### src/rtl/clock_pkg.sv
// Shared constants for the digital clock front end: button FSM encoding and 50 MHz board timing.
// Pure declarations, no logic, no latency.
// No backpressure; consumers import what they need.
package clock_pkg;

    // Per-button FSM states; REPEATING is only reachable when auto-repeat is built in.
    typedef enum logic [1:0] {
        RELEASED  = 2'd0,
        PRESSED   = 2'd1,
        REPEATING = 2'd2
    } btn_state_t;

    // Default timing for the 50 MHz board.
    localparam int DEF_NUM_BTN         = 4;
    localparam int DEF_SYNC_STAGES     = 2;
    localparam int DEF_DEBOUNCE_CYCLES = 500_000;     // 10 ms
    localparam int DEF_HOLD_CYCLES     = 50_000_000;  // 1 s to first repeat
    localparam int DEF_REPEAT_CYCLES   = 10_000_000;  // 200 ms between repeats

endpackage

### src/rtl/btn_channel.sv
// One button: synchroniser, stable-time debouncer and press/auto-repeat FSM (auto-repeat with BTN_AUTOREPEAT_EN).
// level/pulse rise SYNC_STAGES+DEBOUNCE_CYCLES edges after the first edge sampling a clean press; all outputs registered.
// No backpressure: pulse is a fire-and-forget one-cycle strobe.
module btn_channel
    import clock_pkg::*;
#(
    parameter int SYNC_STAGES     = DEF_SYNC_STAGES,
    parameter int DEBOUNCE_CYCLES = DEF_DEBOUNCE_CYCLES,
    parameter int HOLD_CYCLES     = DEF_HOLD_CYCLES,
    parameter int REPEAT_CYCLES   = DEF_REPEAT_CYCLES
) (
    input  logic CLK,
    input  logic RST,
    input  logic btn,
    output logic level,
    output logic pulse,
    output logic held
);

    // Elaboration-time sanity checks on the configuration.
    if (SYNC_STAGES < 2) begin : g_chk_sync
        $error("btn_channel: SYNC_STAGES must be >= 2");
    end
    if (DEBOUNCE_CYCLES < 1) begin : g_chk_db
        $error("btn_channel: DEBOUNCE_CYCLES must be >= 1");
    end
    if (REPEAT_CYCLES < 1 || HOLD_CYCLES < REPEAT_CYCLES) begin : g_chk_rep
        $error("btn_channel: need REPEAT_CYCLES >= 1 and HOLD_CYCLES >= REPEAT_CYCLES");
    end

    localparam int DW = $clog2(DEBOUNCE_CYCLES + 1);

    logic [SYNC_STAGES-1:0] sync;
    logic                   sync_out;
    logic [DW-1:0]          db_cnt;
    logic                   toggle;
    logic                   rise;
    logic                   fall;

    assign sync_out = sync[SYNC_STAGES-1];
    // The counter clears one step early so it never needs to hold DEBOUNCE_CYCLES itself.
    assign toggle   = (sync_out != level) && (db_cnt == DW'(DEBOUNCE_CYCLES - 1));
    assign rise     = toggle & ~level;
    assign fall     = toggle &  level;

    // Metastability synchroniser: shift the raw level through SYNC_STAGES flops.
    always_ff @(posedge CLK) begin
        if (!RST) sync <= '0;
        else      sync <= {sync[SYNC_STAGES-2:0], btn};
    end

    // Debouncer: count consecutive cycles the synced input disagrees with level; flip level at terminal count.
    always_ff @(posedge CLK) begin
        if (!RST) begin
            db_cnt <= '0;
            level  <= 1'b0;
        end else if (sync_out == level) begin
            db_cnt <= '0;
        end else if (toggle) begin
            level  <= ~level;
            db_cnt <= '0;
        end else begin
            db_cnt <= db_cnt + DW'(1);
        end
    end

    btn_state_t state;
    btn_state_t state_nxt;
    logic       pulse_nxt;

`ifdef BTN_AUTOREPEAT_EN
    // HOLD_CYCLES >= REPEAT_CYCLES, so one timer width covers both intervals.
    localparam int TW = $clog2(HOLD_CYCLES + 1);

    logic [TW-1:0] timer;
    logic [TW-1:0] timer_nxt;
    logic          held_nxt;

    // Next-state logic; a release always wins over a repeat due in the same cycle.
    always_comb begin
        state_nxt = state;
        timer_nxt = timer;
        pulse_nxt = 1'b0;
        if (fall) begin
            state_nxt = RELEASED;
            timer_nxt = '0;
        end else begin
            case (state)
                RELEASED: begin
                    if (rise) begin
                        state_nxt = PRESSED;
                        pulse_nxt = 1'b1;
                        timer_nxt = '0;
                    end
                end
                PRESSED: begin
                    if (timer == TW'(HOLD_CYCLES - 1)) begin
                        state_nxt = REPEATING;
                        pulse_nxt = 1'b1;
                        timer_nxt = '0;
                    end else begin
                        timer_nxt = timer + TW'(1);
                    end
                end
                REPEATING: begin
                    if (timer == TW'(REPEAT_CYCLES - 1)) begin
                        pulse_nxt = 1'b1;
                        timer_nxt = '0;
                    end else begin
                        timer_nxt = timer + TW'(1);
                    end
                end
                default: begin
                    state_nxt = RELEASED;
                    timer_nxt = '0;
                end
            endcase
        end
        held_nxt = (state_nxt == REPEATING);
    end

    // State, timer and registered outputs.
    always_ff @(posedge CLK) begin
        if (!RST) begin
            state <= RELEASED;
            timer <= '0;
            pulse <= 1'b0;
            held  <= 1'b0;
        end else begin
            state <= state_nxt;
            timer <= timer_nxt;
            pulse <= pulse_nxt;
            held  <= held_nxt;
        end
    end
`else
    // Next-state logic without auto-repeat: pulse only on the debounced rising edge.
    always_comb begin
        state_nxt = state;
        pulse_nxt = 1'b0;
        if (fall) begin
            state_nxt = RELEASED;
        end else if (state == RELEASED && rise) begin
            state_nxt = PRESSED;
            pulse_nxt = 1'b1;
        end
    end

    // State and registered pulse.
    always_ff @(posedge CLK) begin
        if (!RST) begin
            state <= RELEASED;
            pulse <= 1'b0;
        end else begin
            state <= state_nxt;
            pulse <= pulse_nxt;
        end
    end

    assign held = 1'b0;
`endif

endmodule

### src/rtl/btn_conditioner.sv
// Multi-channel push-button front end (auto-repeat built in when BTN_AUTOREPEAT_EN is defined).
// Latency SYNC_STAGES+DEBOUNCE_CYCLES edges from raw press to level/pulse; outputs registered in each channel.
// No backpressure; channels are independent and may all strobe in the same cycle.
module btn_conditioner
    import clock_pkg::*;
#(
    parameter int NUM_BTN         = DEF_NUM_BTN,
    parameter int SYNC_STAGES     = DEF_SYNC_STAGES,
    parameter int DEBOUNCE_CYCLES = DEF_DEBOUNCE_CYCLES,
    parameter int HOLD_CYCLES     = DEF_HOLD_CYCLES,
    parameter int REPEAT_CYCLES   = DEF_REPEAT_CYCLES
) (
    input  logic               CLK,
    input  logic               RST,
    input  logic [NUM_BTN-1:0] btn,
    output logic [NUM_BTN-1:0] level,
    output logic [NUM_BTN-1:0] pulse,
    output logic [NUM_BTN-1:0] held
);

    for (genvar i = 0; i < NUM_BTN; i++) begin : g_ch
        btn_channel #(
            .SYNC_STAGES     (SYNC_STAGES),
            .DEBOUNCE_CYCLES (DEBOUNCE_CYCLES),
            .HOLD_CYCLES     (HOLD_CYCLES),
            .REPEAT_CYCLES   (REPEAT_CYCLES)
        ) u_ch (
            .CLK   (CLK),
            .RST   (RST),
            .btn   (btn[i]),
            .level (level[i]),
            .pulse (pulse[i]),
            .held  (held[i])
        );
    end

endmodule
### config.mk
export PLATFORM = ihp-sg13g2
export DESIGN_NAME = btn_conditioner
export DESIGN_NICKNAME = d
export VERILOG_FILES = /design/src/rtl/clock_pkg.sv /design/src/rtl/btn_channel.sv /design/src/rtl/btn_conditioner.sv
export SDC_FILE = /design/constraint.sdc
export NUM_CORES = 1
export LEC_CHECK = 0
export BUFFER_PORTS_ARGS = -buffer_cell sg13g2_buf_4
export CORE_UTILIZATION = 45
export CTS_CLUSTER_DIAMETER = 50
export DETAILED_ROUTE_END_ITERATION = 12
export SLEW_MARGIN = 30
export SYNTH_ARGS = -nofsm -noshare
export SYNTH_HDL_FRONTEND = slang
export SYNTH_SLANG_ARGS = --single-unit
### constraint.sdc
create_clock -name CLK -period 1.63 [get_ports CLK]
set_input_delay 0.326 -clock CLK [delete_from_list [all_inputs] [get_ports CLK]]
set_output_delay 0.326 -clock CLK [all_outputs]
set_load 0.03 [all_outputs]
==> implementation parameters, run 1 <==
Parameter                              Value

Route
  Drc violations    0
  Drt total wl    12.5 mm
  Antenna Nets Post-Route    0
  Initial detailed-routing violation count    201
  Routed Metal4 length    224 um
  Sum of Metal3 wire segment lengths after detailed routing    5.04 mm
  Avg WL per Cell    19.2 um
  Length of the first detailed-routing pass in iterations    4
  Metal2 routed wirelength after detailed routing    7.26 mm
  Drt via density    5.64
  Via count of the routed design    3,676

Placed design
  Setup slack after placement    0.200 ns
  DP Area    9910 um2
  DP Wirelength    9.34 mm
  Placer congestion estimate    0.456
  Input/output buffers    13
  Placed Cells    635

Clock tree
  CTS H-tree depth    4
  Worst-case clock buffer depth    2
  Latest clock arrival within the worst-skew pair    0.30 ns
  Cell chosen for the clock root    buf_8
  Total clock buffers created by CTS    17
  TritonCTS clock tree    done
  # clock sinks    96
  Number of post-CTS setup repair buffers    0
  Number of hold-repair buffers added at the cts stage    0
  Clock transition at the registers of the reported paths    0.03 ns
  Count of instances resized after the clock tree is built    0

Floorplan
  Die ar.    32,300 um2
  Starting density of the core    0.467
  Die span in x    180 um
  Number of top-level pins    18
  Row cnt    37
  Tapcell count    0
  Y dimension of the die    180 um
  Core Area    20,100 um2

Power and ir drop
  Leakage power summed over all cells    0.643 uW
  Power per Cell Area    510 nW/um2
  Peak supply drop    10.7 mV

Worst setup path
  Number of cells on the worst reg-to-reg path    5
  CP endpoint kind    flip-flop
  Worst setup SP type    flip-flop
  Largest fanout on the critical path    7
  Kind of critical path    flip-flop to flip-flop
  CP max stage cell    o21ai_1
  Largest stage delay, worst path    0.37 ns
  Worst path cell trace    and4_1 > nand4_1 > o21ai_1 > buf_1 > nor2_1
  Worst endpoint required time    1.80 ns
  CP arrival    1.62 ns

Timing
  Post-route worst setup slack    0.180 ns
  Setup-failing EPs final    0
  Pins over their fanout limit    1
  Slew @ Worst Pin    0.353 ns
  Time the worst path needs with I/O delays and setup    1.45 ns
  Fmax    0.690 GHz
  Number of endpoints with negative hold slack in the final report    0
  Period Utilization, post-route    0.889
  Max Slew Vio Count    0
  Final setup TNS    0 ns
  Final worst clock skew    0.00328 ns
  Slew margin rel.    0.859
  RSZ-0062 raised after global routing    false

Outcome
  Status    finished, violations left
  Failing checks    max-fanout violations

Min path
  Type of the most critical hold path    input pin to flip-flop
  Number of stages on the worst hold path    2

Global route
  GRT Residual Overflow    0
  Initial antenna violation count    0
  Vias in the first global route    3,670
  Global Route Usage Sum    0.0563
  Pin count of the biggest net entering global routing    17
  Wire length of the first global-routing pass    21.1 mm

Final layout
  Area growth from synthesis to layout    13.2%
  Diode insertion count for antenna repair    0
  Ratio of cells with drive above 1 in the final layout    0.0690
  Finished layout cell area    10,700 um2
  Final-stage net count    660
  Final std cells w/o fill    652
  Utilization after layout    0.529
  Final-layout fill cell count    1,111
  Highest-count cells in the layout ignoring fill and taps    dfrbpq_1 (96), tiehi (96), nor2_1 (75)

Logic synthesis
  Number of distinct standard cells referenced by the synthesized netlist    33
  Syn avg cell area    16.9 um2
  Most used flip-flop cell after synthesis    dfrbpq_1
  Netlist Area Pre-Place    9410 um2
  Post-synthesis register bit count    96
  Mapped Cells    558
  Sequential element share of the synthesized area    0.500
  Yosys Warn Count    1

Job
  Max cap viols    0
-- critical path, delay by kind of cell (launching register included) --
family | cells | cell delay (ns)
compound gates | 1 | 0.37
buf+inv | 1 | 0.21
flops | 1 | 0.23
simple gates | 3 | 0.52
-- registers in the layout, summed over array words and instances (netlist names) --
name,count
g_ch.u_ch.pulse,4
g_ch.u_ch.sync,8
g_ch.u_ch.level,4
g_ch.u_ch.state,4
g_ch.u_ch.db_cnt,76
-- routing by layer --
metal,vias to the layer above,part of all wire,track usage
Metal5,-,0,0
Metal4,0,0.018,0
Metal3,51,0.40,0.0831
Metal2,1591,0.58,0.149
Metal1,2034,-,-
-- where the power goes --
group          total (uW)  internal, uW  switching (uW)
clock network        2150          1470             686
registers            3210          3200            6.09
logic                69.0          17.1            51.9
-- final timing paths --
kind / start / end / slack (ns)
worst min register to register: g_ch[3].u_ch.sync[0]$_SDFF_PN0_ / g_ch[3].u_ch.sync[1]$_SDFF_PN0_ / 0.26
worst min-delay path: btn[0] / g_ch[0].u_ch.sync[0]$_SDFF_PN0_ / 0.18
worst max-delay path: g_ch[1].u_ch.db_cnt[0]$_SDFF_PP0_ / g_ch[1].u_ch.db_cnt[13]$_SDFF_PP0_ / 0.18
worst max register to register: g_ch[1].u_ch.db_cnt[0]$_SDFF_PP0_ / g_ch[1].u_ch.db_cnt[13]$_SDFF_PP0_ / 0.18
-- cell families (layout without fill, tap and decap cells) --
kind of cell              after synthesis  count (layout)  synth area share
and+or+nand+nor                       294             294             0.295
DFF                                    96              96             0.500
buffers and inverters                  72              68            0.0701
xor gates and xnor gates               65              65             0.100
AOI/OAI and AO/OA                      23              23            0.0222
muxes                                   6               6            0.0116
other                                   2             100           0.00154
-- synthesized netlist by cell type (2+ instances only) --
cell	instances	area, um2
nand2b_1	7	63.5
xor2_1	16	232
nor2_2	10	109
or2_1	4	36.3
buf_8	3	70.8
xnor2_1	49	711
buf_1	29	210
or4_1	7	102
nor2_1	75	544
nor4_1	25	272
nand3_1	23	209
nor4_2	3	65.3
inv_1	13	70.8
a21oi_1	2	18.1
dfrbpq_1	96	4700
o21ai_1	21	191
and4_1	8	116
or3_1	3	38.1
nor2b_1	12	109
nand4_1	31	337
and3_1	3	38.1
mux2_1	6	109
and2_1	37	336
buf_4	5	72.6
nand3b_1	4	50.8
buf_2	21	191
nand2_1	21	152
nor3_1	19	172
-- through the flow --
stage	power [uW]	hold slack, ns
after CTS	5480	0.165
after global routing	5580	0.155
after floorplan	3300	0.249
after global placement	3300	0.252
final	5430	0.180
after detailed placement	3300	0.252
-- layout make-up --
cell class                      count  area (um2)  area share
Tie cell                          100         726      0.0681
Sequential cell                    96        4700       0.441
Timing Repair Buffer               38         370      0.0347
Multi-Input combinational cell    388        4040       0.379
Inverter                           13        70.8     0.00664
Clock buffer                       17         749      0.0703
Note: power is estimated with default switching activity, not from simulation.
==> run 2, diff against run 1 <==
- CTS_BUF_LIST: unset -> sg13g2_buf_4
==> run 2 against run 1 <==
The flow still finishes with violations (max-fanout violations). Final area decreased by 4.7%. Routed wire length fell by 1.7%. Die area unchanged. Combinational power about the same. Critical endpoint unchanged. Largest cell class unchanged. Largest power group unchanged.
==> implementation parameters, run 2 (synthesis results as in run 1) <==
Parameter                              Value

Floorplan
  Die span in x    180 um (unchanged)
  Y dimension of the die    180 um (unchanged)
  Die ar.    32,300 um2 (unchanged)
  Starting density of the core    0.467 (unchanged)
  Tapcell count    0 (unchanged)
  Row cnt    37 (unchanged)
  Number of top-level pins    18 (unchanged)
  Core Area    20,100 um2 (unchanged)

Power and ir drop
  Leakage power summed over all cells    0.655 uW (+1.9%)
  Power per Cell Area    408 nW/um2 (-20%)
  Peak supply drop    4.71 mV (-56%)

Worst setup path
  CP endpoint kind    flip-flop
  Worst endpoint required time    1.81 ns (about the same)
  Number of cells on the worst reg-to-reg path    5 (unchanged)
  Worst setup SP type    flip-flop
  Start of the worst register-to-register path    g_ch[1].u_ch.db_cnt[0]$_SDFF_PP0_
  CP arrival    1.62 ns (about the same)
  Kind of critical path    flip-flop to flip-flop
  Minimum setup slack among reg-to-reg paths    0.19 ns (about the same)
  Critical R2R Capture    g_ch[1].u_ch.db_cnt[13]$_SDFF_PP0_
  Largest fanout on the critical path    7 (unchanged)
  Beginning of the critical path    g_ch[1].u_ch.db_cnt[0]$_SDFF_PP0_
  Worst setup path end    g_ch[1].u_ch.db_cnt[13]$_SDFF_PP0_

Route
  Sum of Metal3 wire segment lengths after detailed routing    5.04 mm (about the same)
  Drt via density    5.60 (-0.76%)
  Routed Metal4 length    150 um (-33%)
  Avg WL per Cell    18.9 um (-1.7%)
  Initial detailed-routing violation count    171 (-15%)
  Metal2 routed wirelength after detailed routing    7.12 mm (-1.9%)
  Drc violations    0 (unchanged)
  Antenna Nets Post-Route    0 (unchanged)
  Via count of the routed design    3,648 (-0.76%)
  Length of the first detailed-routing pass in iterations    4 (unchanged)
  Drt total wl    12.3 mm (-1.7%)

Timing
  RSZ-0062 raised after global routing    false
  Slew margin rel.    0.864 (+0.00456)
  Slew @ Worst Pin    0.341 ns (-0.0114 ns)
  Fmax    0.696 GHz (+0.84%)
  Setup-failing EPs final    0 (unchanged)
  Max Slew Vio Count    0 (unchanged)
  Pins over their fanout limit    1 (unchanged)
  Number of endpoints with negative hold slack in the final report    0 (unchanged)
  Time the worst path needs with I/O delays and setup    1.44 ns (-0.0121 ns)
  Period Utilization, post-route    0.882 (-0.00739)
  Final setup TNS    0 ns (unchanged)
  Final worst clock skew    0.00774 ns (+0.00446 ns)

Placed design
  Placer congestion estimate    0.456 (unchanged)
  DP Area    9910 um2 (unchanged)
  DP Wirelength    9.34 mm (unchanged)
  Input/output buffers    13 (unchanged)

Clock tree
  Number of hold-repair buffers added at the cts stage    0 (unchanged)
  Number of post-CTS setup repair buffers    0 (unchanged)
  Count of instances resized after the clock tree is built    0 (unchanged)
  Clock transition at the registers of the reported paths    0.05 ns (+0.02 ns)
  Worst-case clock buffer depth    2 (unchanged)
  CTS H-tree depth    4 (unchanged)
  Total clock buffers created by CTS    17 (unchanged)
  TritonCTS clock tree    done
  # clock sinks    96 (unchanged)
  Cell chosen for the clock root    buf_4
  Latest clock arrival within the worst-skew pair    0.30 ns (about the same)

Global route
  Wire length of the first global-routing pass    20.9 mm (-0.95%)
  GRT Residual Overflow    0 (unchanged)
  Global Route Usage Sum    0.0555 (-0.000833)
  Pin count of the biggest net entering global routing    17 (unchanged)
  Vias in the first global route    3,663 (-0.19%)
  Initial antenna violation count    0 (unchanged)

Final layout
  Final-stage net count    660 (unchanged)
  Finished layout cell area    10,200 um2 (-4.7%)
  Top reg by flops    g_ch.u_ch.db_cnt
  Largest registers    g_ch.u_ch.db_cnt x76, g_ch.u_ch.sync x8
  Diode insertion count for antenna repair    0 (unchanged)
  Max reg flops    76 (unchanged)
  Area growth from synthesis to layout    7.84%
  Highest-count cells in the layout ignoring fill and taps    dfrbpq_1 (96), tiehi (96), nor2_1 (75)
  Final-layout fill cell count    1,156 (+4.1%)
  Ratio of cells with drive above 1 in the final layout    0.0690 (unchanged)

Outcome
  Failing checks    max-fanout violations
  Status    finished, violations left

Job
  Max cap viols    0 (unchanged)

Min path
  Type of the most critical hold path    input pin to flip-flop
==> run 2: cell types whose count changed in the layout (fill, tap and decap cells not counted) <==
cell,before,now
buf_16,16,0
buf_4,13,30
buf_8,1,0
==> run 2: worst min path at each step <==
stage / start / end / cells after the start
after global routing: btn[1] / g_ch[1].u_ch.sync[0]$_SDFF_PN0_ / 2
after floorplan: g_ch[0].u_ch.sync[0]$_SDFF_PN0_ / g_ch[0].u_ch.sync[1]$_SDFF_PN0_ / 1
final: btn[3] / g_ch[3].u_ch.sync[0]$_SDFF_PN0_ / 2
after CTS: btn[3] / g_ch[3].u_ch.sync[0]$_SDFF_PN0_ / 2
after detailed placement: g_ch[3].u_ch.sync[0]$_SDFF_PN0_ / g_ch[3].u_ch.sync[1]$_SDFF_PN0_ / 1
after global placement: g_ch[0].u_ch.sync[0]$_SDFF_PN0_ / g_ch[0].u_ch.sync[1]$_SDFF_PN0_ / 1
==> run 2: layout make-up <==
| type | instances | area [um2] | area share |
|---|---|---|---|
| clock buffer | 17 | 247 | 0.0243 |
| inverter | 13 | 70.8 | 0.00697 |
| multi-input combinational | 388 | 4040 | 0.398 |
| sequential | 96 | 4700 | 0.463 |
| tie | 100 | 726 | 0.0715 |
| timing repair buffer | 38 | 370 | 0.0365 |
==> run 2: layer usage <==
layer	share of wire	global-route usage	vias up
Metal5	0	0	-
Metal4	0.012	0.000140	0
Metal3	0.41	0.0820	40
Metal2	0.58	0.147	1575
Metal1	-	-	2033
==> run 2: power by group <==
| group | total [uW] | switching [uW] | internal (uW) |
|---|---|---|---|
| logic | 68.7 | 51.6 | 17.1 |
| registers | 3190 | 6.06 | 3190 |
| clock network | 878 | 496 | 381 |
==> run 2: through the flow <==
step | setup slack [ns] | hold slack [ns] | power, uW | utilization | cells
after floorplan | 0.431 | 0.249 | 3300 | - | 656
after global placement | 0.337 | 0.252 | 3300 | 0.492 | 635
after detailed placement | 0.200 | 0.252 | 3300 | 0.492 | 635
after CTS | 0.198 | 0.152 | 4170 | 0.504 | 652
after global routing | 0.0521 | 0.130 | 4260 | 0.504 | 652
final | 0.193 | 0.175 | 4140 | 0.504 | 652
==> run 2: worst max-delay path, stage by stage (launching register included) <==
cell and delay [ns]:
dfrbpq_1 0.24, and4_1 0.22, nand4_1 0.22, o21ai_1 0.36
buf_1 0.21, nor2_1 0.07
